### src/rtl/arbiter2_merge.sv
// Two-input round-robin merge into a small output FIFO tagged with the source input.
// Latency: accepted flit visible at Out the next cycle; readies drop while FIFO is full (no pop bypass).
module arbiter2_merge #(
  parameter int WIDTH = 9,
  parameter int DEPTH = 2,
  parameter int CNT_W = 16
) (
  input  logic             CLK,
  input  logic             _RESET,
  input  logic [WIDTH-1:0] In0_data,
  input  logic             In0_valid,
  output logic             In0_ready,
  input  logic [WIDTH-1:0] In1_data,
  input  logic             In1_valid,
  output logic             In1_ready,
  output logic [WIDTH-1:0] Out_data,
  output logic             Out_src,
  output logic             Out_valid,
  input  logic             Out_ready,
  output logic [CNT_W-1:0] Grant0_cnt,
  output logic [CNT_W-1:0] Grant1_cnt
);

  localparam int PTR_W = (DEPTH > 1) ? $clog2(DEPTH) : 1;
  localparam int CW    = $clog2(DEPTH + 1);
  localparam logic [CW-1:0]    DEPTH_C  = CW'(DEPTH);
  localparam logic [PTR_W-1:0] LAST_PTR = PTR_W'(DEPTH - 1);

  typedef struct packed {
    logic             src;
    logic [WIDTH-1:0] dat;
  } entry_t;

  entry_t           mem_q [DEPTH];
  entry_t           mem_d [DEPTH];
  logic [PTR_W-1:0] rd_ptr_q, rd_ptr_d;
  logic [PTR_W-1:0] wr_ptr_q, wr_ptr_d;
  logic [CW-1:0]    count_q, count_d;
  logic             prio_q, prio_d;
  logic [CNT_W-1:0] gnt0_cnt_q, gnt0_cnt_d;
  logic [CNT_W-1:0] gnt1_cnt_q, gnt1_cnt_d;

  logic   space;
  logic   grant0;
  logic   grant1;
  logic   push;
  logic   pop;
  entry_t push_ent;
  entry_t head;

  function automatic logic [PTR_W-1:0] ptr_inc(input logic [PTR_W-1:0] p);
    return (p == LAST_PTR) ? '0 : p + 1'b1;
  endfunction

  // Space is taken from the registered count only, so a full FIFO never accepts even when popping.
  always_comb begin
    space     = (count_q < DEPTH_C);
    grant0    = In0_valid & (~In1_valid | ~prio_q);
    grant1    = In1_valid & (~In0_valid | prio_q);
    In0_ready = _RESET & space & grant0;
    In1_ready = _RESET & space & grant1;
    push      = In0_ready | In1_ready;
    push_ent.src = In1_ready;
    push_ent.dat = In1_ready ? In1_data : In0_data;
    Out_valid = (count_q != '0);
    pop       = Out_valid & Out_ready;
    head      = Out_valid ? mem_q[rd_ptr_q] : '0;
    Out_data  = head.dat;
    Out_src   = head.src;
    Grant0_cnt = gnt0_cnt_q;
    Grant1_cnt = gnt1_cnt_q;
  end

  always_comb begin
    mem_d      = mem_q;
    rd_ptr_d   = rd_ptr_q;
    wr_ptr_d   = wr_ptr_q;
    count_d    = count_q;
    prio_d     = prio_q;
    gnt0_cnt_d = gnt0_cnt_q;
    gnt1_cnt_d = gnt1_cnt_q;

    if (push) begin
      mem_d[wr_ptr_q] = push_ent;
      wr_ptr_d        = ptr_inc(wr_ptr_q);
    end
    if (pop) begin
      rd_ptr_d = ptr_inc(rd_ptr_q);
    end

    case ({push, pop})
      2'b10:   count_d = count_q + 1'b1;
      2'b01:   count_d = count_q - 1'b1;
      default: count_d = count_q;
    endcase

    if (In0_ready) begin
      prio_d = 1'b1;
      if (gnt0_cnt_q != '1) gnt0_cnt_d = gnt0_cnt_q + 1'b1;
    end
    if (In1_ready) begin
      prio_d = 1'b0;
      if (gnt1_cnt_q != '1) gnt1_cnt_d = gnt1_cnt_q + 1'b1;
    end
  end

  always_ff @(posedge CLK) begin
    if (!_RESET) begin
      rd_ptr_q   <= '0;
      wr_ptr_q   <= '0;
      count_q    <= '0;
      prio_q     <= 1'b0;
      gnt0_cnt_q <= '0;
      gnt1_cnt_q <= '0;
    end else begin
      rd_ptr_q   <= rd_ptr_d;
      wr_ptr_q   <= wr_ptr_d;
      count_q    <= count_d;
      prio_q     <= prio_d;
      gnt0_cnt_q <= gnt0_cnt_d;
      gnt1_cnt_q <= gnt1_cnt_d;
    end
  end

  // Storage needs no reset: an empty FIFO masks the head to zero.
  always_ff @(posedge CLK) begin
    mem_q <= mem_d;
  end

  a_one_ready: assert property (@(posedge CLK) !(In0_ready && In1_ready));
  a_rdy0_vld:  assert property (@(posedge CLK) In0_ready |-> In0_valid);
  a_rdy1_vld:  assert property (@(posedge CLK) In1_ready |-> In1_valid);
  a_count_max: assert property (@(posedge CLK) count_q <= DEPTH_C);

endmodule

### config.mk
export PLATFORM = asap7
export DESIGN_NAME = arbiter2_merge
export DESIGN_NICKNAME = d
export VERILOG_FILES = /design/src/rtl/arbiter2_merge.sv
export SDC_FILE = /design/constraint.sdc
export NUM_CORES = 1
export LEC_CHECK = 0
export BUFFER_PORTS_ARGS = -buffer_cell BUFx2_ASAP7_75t_R
export CAP_MARGIN = 20
export CORE_UTILIZATION = 60
export CORNER = WC
export CTS_CLUSTER_DIAMETER = 20
export CTS_CLUSTER_SIZE = 25
export DETAILED_ROUTE_END_ITERATION = 12
export PLACE_DENSITY = 0.87
export REMOVE_ABC_BUFFERS = 1
export SKIP_CTS_REPAIR_TIMING = 1
export SLEW_MARGIN = 20
export SYNTH_ARGS = -nofsm -noshare
export SYNTH_HDL_FRONTEND = slang
export SYNTH_SLANG_ARGS = --single-unit
### constraint.sdc
# times in ps, capacitances in fF
create_clock -name CLK -period 916 [get_ports CLK]
set_clock_uncertainty 20 [all_clocks]
set_input_delay 0 -clock CLK [delete_from_list [all_inputs] [get_ports CLK]]
set_output_delay 0 -clock CLK [all_outputs]
set_load 2 [all_outputs]
==> impl_metrics.env, run 1 <==
export IMPL_grt_ovfl_total=0
export IMPL_final_nets=488
export IMPL_path_max_fanout=12
export IMPL_drt_wirelength_per_cell_um=1.57
export IMPL_hold_violations=0
export IMPL_crit_type="reg -> reg"
export IMPL_vdd_ir_drop_max_v=0.000804
export IMPL_hold_class="in -> reg"
export IMPL_hpwl_um=560
export IMPL_drtIter0Drc=93
export IMPL_die_y_um=10.5
export IMPL_crit_path_frequent_cell="AND3x1"
export IMPL_postPlaceCellArea_um2=47.7
export IMPL_grt_pass1_wl_um=1280
export IMPL_antenna_left=0
export IMPL_gp_congestion=0.544
export IMPL_track_usage_pct=8.82
export IMPL_wl_m3_um=396
export IMPL_viasPerCell=6.38
export IMPL_wl_m2_um=319
export IMPL_max_stage_delay_ps=128
export IMPL_die_w_um=10.5
export IMPL_std_cell_rows=31
export IMPL_dr_wl_m4_um=75
export IMPL_tns_ps=0
export IMPL_timing_final_ws_setup_ps=382
export IMPL_slew_viol_final=0
export IMPL_yosys_warnings=1
export IMPL_clockBufferDepth=2
export IMPL_worstPathArrival_ps=582
export IMPL_ios=68
export IMPL_dieArea_um2=110
export IMPL_first_global_vias=2965
export IMPL_period_share_pct=58.3
export IMPL_seq_area_um2=16.6
export IMPL_power_density_nw_per_um2=2630
export IMPL_root_buffer="BUFx2"
export IMPL_drc_errors=0
export IMPL_vias=3373
export IMPL_layout_drive_gt1_share_pct=45.8
export IMPL_wl_um=832
export IMPL_cts_buffers=9
export IMPL_cp_start_kind="register"
export IMPL_place_ws_ps=395
export IMPL_worstMarginPinSlew_ps=167
export IMPL_initial_utilization_pct=61.4
export IMPL_synth_seq_cells=57
export IMPL_postSynthCellCount=359
export IMPL_syn_cell_area_um2=43.3
export IMPL_ys_seq_area_share_pct=38.4
export IMPL_path_clk_slew_ps=38
export IMPL_postLayoutCellArea_um2=53.0
export IMPL_power_mw=0.139
export IMPL_ys_types=25
export IMPL_cp_cell_sequence="AND3x1, NAND2x2, INVx2, AND3x1, AO21x1, AND3x1"
export IMPL_fillCellCount=359
export IMPL_io_buffers=67
export IMPL_drtPass1Iterations=4
export IMPL_whs_ps=13.0
export IMPL_drv_cap=0
export IMPL_worstSkewPairLatency_ps=90
export IMPL_cp_slowest_cell="DFFHQNx1"
export IMPL_crit_path_end_kind="register"
export IMPL_fmax_mhz=1870
export IMPL_coreArea_um2=70.5
export IMPL_multi_input_area_um2=22.0
export IMPL_diodes=0
export IMPL_cp_required_ps=963
export IMPL_cts_sinks=57
export IMPL_syn_area_per_cell_um2=0.121
export IMPL_highest_layer="M5"
export IMPL_rsz0062_at_grt="false"
export IMPL_status="finished clean"
export IMPL_cts_tree="built"
export IMPL_min_period_ps=534
export IMPL_grt_max_degree=37
export IMPL_p_leak_nw=678
export IMPL_area_growth_synth_to_final_pct=22.5
export IMPL_htree_levels=3
export IMPL_setup_viol=0
export IMPL_slew_headroom_pct=47.8
worst max-delay path, delay by kind of cell (launching register included):
kind | cells | cell delay, ps
and+or+nand+nor | 4 | 276
AOI/OAI and AO/OA | 1 | 42
DFF | 1 | 128
buffers and inverters | 1 | 45
metrics by stage:
| step | util [%] | std cells |
|---|---|---|
| finish | 75.2 | 529 |
| floorplan | - | 328 |
| CTS | 69.2 | 471 |
| global placement | 67.6 | 458 |
| detailed placement | 67.6 | 458 |
| global route | 75.2 | 529 |
power breakdown:
group,switching (mW),internal (mW),total (mW)
clock,0.0185,0.0144,0.0330
combinational,0.0136,0.0194,0.0335
sequential,0.00483,0.0679,0.0729
total,0.0369,0.102,0.139
final cells by class:
cell class	instances	share of cell area, %
multi-input combinational	220	41.6
clock buffer	13	2.12
sequential	57	31.3
inverter	51	4.23
timing repair buffer	126	17.3
tap	62	3.41
per-layer routing:
metal | track usage [%] | vias up
M6 | 0 | 0
M5 | 4.55 | 0
M1 | - | 1395
M4 | 3.01 | 52
M2 | 19.3 | 1712
M3 | 16.6 | 214
M7 | 0 | -
logic make-up (layout without fill, tap and decap cells):
kind of cell | count (synthesis) | after routing | share of synthesized area, %
compound gates | 85 | 85 | 20.8
buf+inv | 82 | 190 | 10.6
flops | 57 | 57 | 38.4
simple gates | 126 | 126 | 26.8
xor+xnor | 9 | 9 | 3.37
cells in the mapped netlist:
cell type | count | area, um2
OR2x2 | 7 | 0.612
OA21x2 | 27 | 2.76
OAI21x1 | 10 | 1.17
BUFx2 | 28 | 2.04
BUFx3 | 2 | 0.175
XNOR2x1 | 1 | 0.175
AND3x1 | 29 | 2.54
NOR2x1 | 9 | 0.787
BUFx6f | 1 | 0.146
OR3x1 | 18 | 1.57
XNOR2x2 | 8 | 1.28
NAND2x1 | 36 | 3.15
INVx1 | 50 | 2.19
OR4x1 | 8 | 0.816
NAND2x2 | 1 | 0.146
OR5x1 | 4 | 0.467
OA211x2 | 20 | 2.33
AO21x1 | 19 | 1.66
NOR3x1 | 3 | 0.481
AND2x2 | 9 | 0.787
OAI22x1 | 1 | 0.146
OR4x2 | 2 | 0.233
AOI21x1 | 8 | 0.933
DFFHQNx1 | 57 | 16.6
INVx2 | 1 | 0.0583
final timing paths:
kind                  startpoint             end  slack [ps]  depth (start not counted)
hold reg to reg   Grant0_cnt[15]  Grant0_cnt[15]          71                          1
hold / removal         In0_valid          prio_q          13                          5
setup / recovery      count_q[1]   Grant1_cnt[6]         382                          6
setup reg to reg      count_q[1]   Grant1_cnt[6]         382                          6
layout by cell type, fill, tap and decap left out, drive strengths merged, types with 4 or more instances in the layout:
master    n
OA21     27
DFFHQN   57
OR3      18
AND3     29
NAND2    37
BUF     139
XNOR2     9
AOI21     8
AO21     19
OR5       4
NOR2      9
OA211    20
OR2       7
OR4      10
INV      51
AND2      9
OAI21    10
flip-flops by register name, summed over array words and instances, names as in the netlist:
name,count
Grant1_cnt,16
wr_ptr_q,1
prio_q,1
mem_q,20
Grant0_cnt,16
rd_ptr_q,1
count_q,2
Note: power is estimated with default switching activity, not from simulation.
==> run 2, diff against run 1 <==
--- a/config.mk
+++ b/config.mk
@@ -7,12 +7,12 @@
 export LEC_CHECK = 0
 export BUFFER_PORTS_ARGS = -buffer_cell BUFx2_ASAP7_75t_R
 export CAP_MARGIN = 20
-export CORE_UTILIZATION = 60
+export CORE_UTILIZATION = 50
 export CORNER = WC
 export CTS_CLUSTER_DIAMETER = 20
 export CTS_CLUSTER_SIZE = 25
 export DETAILED_ROUTE_END_ITERATION = 12
-export PLACE_DENSITY = 0.87
+export PLACE_DENSITY = 0.77
 export REMOVE_ABC_BUFFERS = 1
 export SKIP_CTS_REPAIR_TIMING = 1
 export SLEW_MARGIN = 20
==> constraint.sdc (replaced) <==
# times in ps, capacitances in fF
create_clock -name CLK -period 490 [get_ports CLK]
set_clock_uncertainty 20 [all_clocks]
set_input_delay 0 -clock CLK [delete_from_list [all_inputs] [get_ports CLK]]
set_output_delay 0 -clock CLK [all_outputs]
set_load 2 [all_outputs]
==> impl_metrics.env, run 2 (synthesis results as in run 1) <==
export IMPL_vdd_ir_drop_max_v=0.00174
export IMPL_hold_class="in -> reg"
export IMPL_power_density_nw_per_um2=4890
export IMPL_crit_path_frequent_cell="OR5x1"
export IMPL_worstSetupPathDepth=5
export IMPL_drt_wirelength_per_cell_um=1.52
export IMPL_vias=3428
export IMPL_status="finished clean"
export IMPL_largest_register="mem_q"
export IMPL_grt_max_degree=28
export IMPL_grt_pass1_wl_um=1250
export IMPL_p_leak_nw=704
export IMPL_first_global_vias=3026
export IMPL_tns_ps=0
export IMPL_dieArea_um2=128
export IMPL_regToRegEndpoint="Grant1_cnt[13]"
export IMPL_mostFrequentLayoutCell="BUFx2"
export IMPL_min_period_ps=466
export IMPL_rrSetupSlack_ps=24
export IMPL_worstMarginPinSlew_ps=146
export IMPL_worstHoldPathCells=6
export IMPL_area_growth_synth_to_final_pct=26.4
export IMPL_layout_drive_gt1_share_pct=48.0
export IMPL_die_y_um=11.3
export IMPL_postLayoutCellArea_um2=54.7
export IMPL_fmax_mhz=2150
export IMPL_grt_ovfl_total=0
export IMPL_hpwl_um=578
export IMPL_path_max_fanout=6
export IMPL_antenna_left=0
export IMPL_rsz0062_at_grt="false"
export IMPL_cts_sinks=57
export IMPL_drtPass1Iterations=3
export IMPL_final_cell_mix="BUFx2, DFFHQNx1, INVx1"
export IMPL_root_buffer="BUFx2"
export IMPL_crit_type="reg -> reg"
export IMPL_period_share_pct=95.0
export IMPL_reg2regPathDepth=5
export IMPL_cts_buffers=9
export IMPL_clockBufferDepth=2
export IMPL_critPathBufInv=0
export IMPL_max_stage_delay_ps=108
export IMPL_postPlaceCellArea_um2=48.9
export IMPL_initial_utilization_pct=51.0
export IMPL_drtIter0Drc=60
export IMPL_cp_start_kind="register"
export IMPL_htree_levels=3
export IMPL_dr_wl_m4_um=79
export IMPL_slew_viol_final=0
export IMPL_fillCellCount=490
export IMPL_startpoint="Grant1_cnt[7]"
export IMPL_diodes=0
export IMPL_die_w_um=11.3
export IMPL_gp_congestion=0.548
export IMPL_final_nets=505
export IMPL_cp_slowest_cell="OR5x1"
export IMPL_drv_cap=0
export IMPL_coreArea_um2=84.8
export IMPL_drc_errors=0
export IMPL_slew_headroom_pct=54.4
export IMPL_cts_tree="built"
export IMPL_cp_cell_sequence="OR5x1, OR3x1, OR5x1, OAI21x1, AND3x1"
export IMPL_std_cell_rows=34
export IMPL_track_usage_pct=7.70
export IMPL_wl_um=841
export IMPL_crit_path_end_kind="register"
export IMPL_cp_required_ps=538
export IMPL_crit_family="simple AND/OR/NAND/NOR gates"
export IMPL_worstSkewPairLatency_ps=92
export IMPL_largest_register_ff_count=20
export IMPL_path_clk_slew_ps=46
export IMPL_viasPerCell=6.18
export IMPL_critical_path_endpoint="Grant1_cnt[13]"
export IMPL_ios=68
export IMPL_setup_viol=0
export IMPL_wl_m3_um=396
export IMPL_wl_m2_um=317
export IMPL_reg2reg_from="Grant1_cnt[7]"
export IMPL_io_buffers=67
export IMPL_hold_violations=0
export IMPL_worstPathArrival_ps=513
[run 2: metrics by stage]
step | setup slack, ps | total power [mW] | cells | util [%] | hold WS (ps)
2_1_floorplan | 7.85 | 0.179 | 328 | - | -17.1
3_3_place_gp | 41.1 | 0.192 | 478 | 57.7 | 33.8
3_5_place_dp | 33.2 | 0.192 | 478 | 57.7 | 34.2
4_1_cts | 24.6 | 0.257 | 494 | 59.3 | -71.1
5_1_grt | 10.8 | 0.276 | 555 | 64.5 | 4.02
6_report | 24.3 | 0.267 | 555 | 64.5 | 9.98
[run 2: how the worst min path moves through the flow]
| stage | from | to |
|---|---|---|
| global route | In0_valid | count_q[1] |
| finish | In0_valid | mem_q[19] |
| global placement | _RESET | wr_ptr_q |
| floorplan | _RESET | Grant0_cnt[11] |
| CTS | _RESET | rd_ptr_q |
| detailed placement | _RESET | wr_ptr_q |
[run 2: layer usage]
layer / track usage (%) / vias up / part of all wire (%)
M1: - / 1431 / -
M2: 16.2 / 1767 / 38
M3: 14.1 / 171 / 47
M4: 3.16 / 59 / 9.4
M5: 4.59 / 0 / 5.7
M6: 0 / 0 / 0
M7: 0 / - / 0
[run 2: power breakdown]
part / total [mW] / internal (mW) / switching, mW
Sequential: 0.135 / 0.127 / 0.00857
Clock: 0.0688 / 0.0309 / 0.0379
Combinational: 0.0632 / 0.0369 / 0.0257
Total: 0.267 / 0.195 / 0.0722
[run 2: cell type report]
cell class / count / area, um2 / share of cell area (%)
clock inverter: 1 / 0.0729 / 0.133
tap: 68 / 1.98 / 3.62
timing repair buffer: 143 / 10.4 / 19.1
sequential: 57 / 16.6 / 30.4
inverter: 51 / 2.25 / 4.10
clock buffer: 15 / 1.31 / 2.40
multi-input combinational: 220 / 22.0 / 40.3
[run 2: worst reg2reg max path: cells and delay by family, from the launching register on]
family,cells,stage delay (ps)
AO/OA/AOI/OAI,1,27
flip-flops,1,101
AND/OR/NAND/NOR,4,294
==> run 3, diff against run 2 <==
--- a/config.mk
+++ b/config.mk
@@ -5,14 +5,15 @@
 export SDC_FILE = /design/constraint.sdc
 export NUM_CORES = 1
 export LEC_CHECK = 0
-export BUFFER_PORTS_ARGS = -buffer_cell BUFx2_ASAP7_75t_R
 export CAP_MARGIN = 20
-export CORE_UTILIZATION = 50
+export CORE_ASPECT_RATIO = 2
+export CORE_UTILIZATION = 57
 export CORNER = WC
 export CTS_CLUSTER_DIAMETER = 20
 export CTS_CLUSTER_SIZE = 25
 export DETAILED_ROUTE_END_ITERATION = 12
-export PLACE_DENSITY = 0.77
+export DONT_BUFFER_PORTS = 1
+export PLACE_DENSITY = 0.78
 export REMOVE_ABC_BUFFERS = 1
 export SKIP_CTS_REPAIR_TIMING = 1
 export SLEW_MARGIN = 20
==> impl_metrics.env, run 3 (synthesis results as in run 1) <==
export IMPL_setup_viol=0
export IMPL_worstPathArrival_ps=520
export IMPL_rsz0062_at_grt="false"
export IMPL_clockBufferDepth=2
export IMPL_largest_register="mem_q"
export IMPL_path_clk_slew_ps=29
export IMPL_crit_family="buffers and inverters"
export IMPL_fillCellCount=405
export IMPL_area_growth_synth_to_final_pct=16.9
export IMPL_dieArea_um2=117
export IMPL_drt_wirelength_per_cell_um=1.68
export IMPL_timing_final_ws_setup_ps=18.3
export IMPL_antenna_left=0
export IMPL_io_buffers=0
export IMPL_intPower_mw=0.197
export IMPL_worstSkewPairLatency_ps=87
export IMPL_rrSetupSlack_ps=18
export IMPL_cts_tree="built"
export IMPL_ios=68
export IMPL_reg2reg_from="count_q[1]"
export IMPL_cp_slowest_cell="DFFHQNx1"
export IMPL_crit_path_frequent_cell="BUFx2"
export IMPL_regToRegEndpoint="mem_q[2]"
export IMPL_cp_cell_sequence="AND3x1, BUFx2, AND3x1, BUFx2, AO21x1, BUFx2, BUFx2, OA21x2, BUFx2"
export IMPL_dr_wl_m4_um=75
export IMPL_power_density_nw_per_um2=5260
export IMPL_tns_ps=0
export IMPL_final_nets=440
export IMPL_mostFrequentLayoutCell="BUFx2"
export IMPL_vdd_ir_drop_max_v=0.00128
export IMPL_clkPwrFrac_pct=26.8
export IMPL_reg2regPathDepth=9
export IMPL_std_cell_rows=45
export IMPL_first_global_vias=2870
export IMPL_drtPass1Iterations=4
export IMPL_diodes=0
export IMPL_place_ws_ps=33.7
export IMPL_p_sw_mw=0.0687
export IMPL_min_period_ps=472
export IMPL_viasPerCell=6.23
export IMPL_htree_levels=3
export IMPL_root_buffer="BUFx4"
export IMPL_pwr_share_comb_pct=22.0
export IMPL_path_max_fanout=9
export IMPL_period_share_pct=96.3
export IMPL_drv_cap=0
export IMPL_die_y_um=14.3
export IMPL_wl_m2_um=288
export IMPL_max_stage_delay_ps=107
export IMPL_switching_share_pct=25.8
export IMPL_fmax_mhz=2120
export IMPL_min_from="_RESET"
export IMPL_wl_m3_um=459
export IMPL_crit_type="reg -> reg"
export IMPL_initial_utilization_pct=58.4
export IMPL_layout_drive_gt1_share_pct=39.8
export IMPL_slew_viol_final=0
export IMPL_cts_sinks=57
export IMPL_hold_violations=0
export IMPL_worstHoldPathCells=3
export IMPL_hold_class="in -> reg"
export IMPL_cts_buffers=9
export IMPL_gp_congestion=0.537
export IMPL_hpwl_um=597
export IMPL_whs_endpoint="Grant1_cnt[6]"
export IMPL_slew_headroom_pct=38.6
export IMPL_grt_pass1_wl_um=1260
export IMPL_grt_max_degree=37
export IMPL_grt_ovfl_total=0
export IMPL_p_leak_nw=598
export IMPL_seqPwrFrac_pct=51.2
export IMPL_wl_um=857
export IMPL_cp_required_ps=539
export IMPL_largest_register_ff_count=20
export IMPL_drc_errors=0
export IMPL_coreArea_um2=74.1
export IMPL_status="finished clean"
export IMPL_die_w_um=8.16
export IMPL_crit_path_end_kind="register"
export IMPL_drtIter0Drc=59
export IMPL_final_cell_mix="BUFx2, DFFHQNx1, INVx1"
export IMPL_critPathBufInv=5
export IMPL_track_usage_pct=8.53
export IMPL_worstMarginPinSlew_ps=197
export IMPL_vias=3178
export IMPL_cp_start_kind="register"
-- run 3: changes by cell type in the layout (fill, tap and decap cells not counted), sizes merged --
cell,delta
BUF,-66
INV,-1
-- run 3: per-layer routing --
metal / up-vias / global-route usage [%] / part of all wire, %
M3: 152 / 18.0 / 54
M4: 33 / 4.44 / 8.8
M6: 0 / 0 / 0
M7: - / 0 / 0
M2: 1695 / 15.3 / 34
M5: 0 / 3.89 / 4.0
M1: 1298 / - / -
-- run 3: worst max path at each step --
stage,start,end,slack [ps],cells after the start
detailed placement,Grant1_cnt[8],Grant1_cnt[13],34,5
global route,count_q[1],mem_q[2],2,9
finish,count_q[1],mem_q[2],18,9
global placement,Grant1_cnt[8],Grant1_cnt[13],41,5
CTS,Grant1_cnt[8],Grant1_cnt[13],33,5
floorplan,count_q[1],Grant1_cnt[9],8,6
-- run 3: area by class of cell --
class,instances,area [um2],share of cell area (%)
multi-input cells,220,22.0,43.6
flip-flops and latches,57,16.6,32.9
repair buffers,78,5.69,11.2
well taps,90,2.62,5.19
inverters,51,2.25,4.44
clock buffers,14,1.37,2.71
-- run 3: per-stage QoR --
stage          hold slack, ps  std cells  power [mW]  cell area, um2  utilization (%)
2_1_floorplan           -17.1        328       0.179            40.9                -
3_3_place_gp            -14.0        433       0.184            44.6             60.2
3_5_place_dp            -14.8        433       0.185            44.6             60.2
4_1_cts                  -111        447       0.253            46.0             62.0
5_1_grt                  6.67        510       0.274            50.6             68.2
6_report                 5.40        510       0.266            50.6             68.2
-- run 3: worst min-delay path: stages --
cell    delay [ps]
BUFx2           23
BUFx2           66
AND3x1          42
-- run 3: power groups by stage --
| stage | Clock, mW | Sequential (mW) | Combinational (mW) |
|---|---|---|---|
| finish | 0.0713 | 0.136 | 0.0585 |
| global route | 0.0756 | 0.137 | 0.0618 |
| CTS | 0.0722 | 0.136 | 0.0448 |
| detailed placement | 0 | 0.140 | 0.0445 |
| global placement | 0 | 0.140 | 0.0439 |
| floorplan | 0 | 0.141 | 0.0388 |
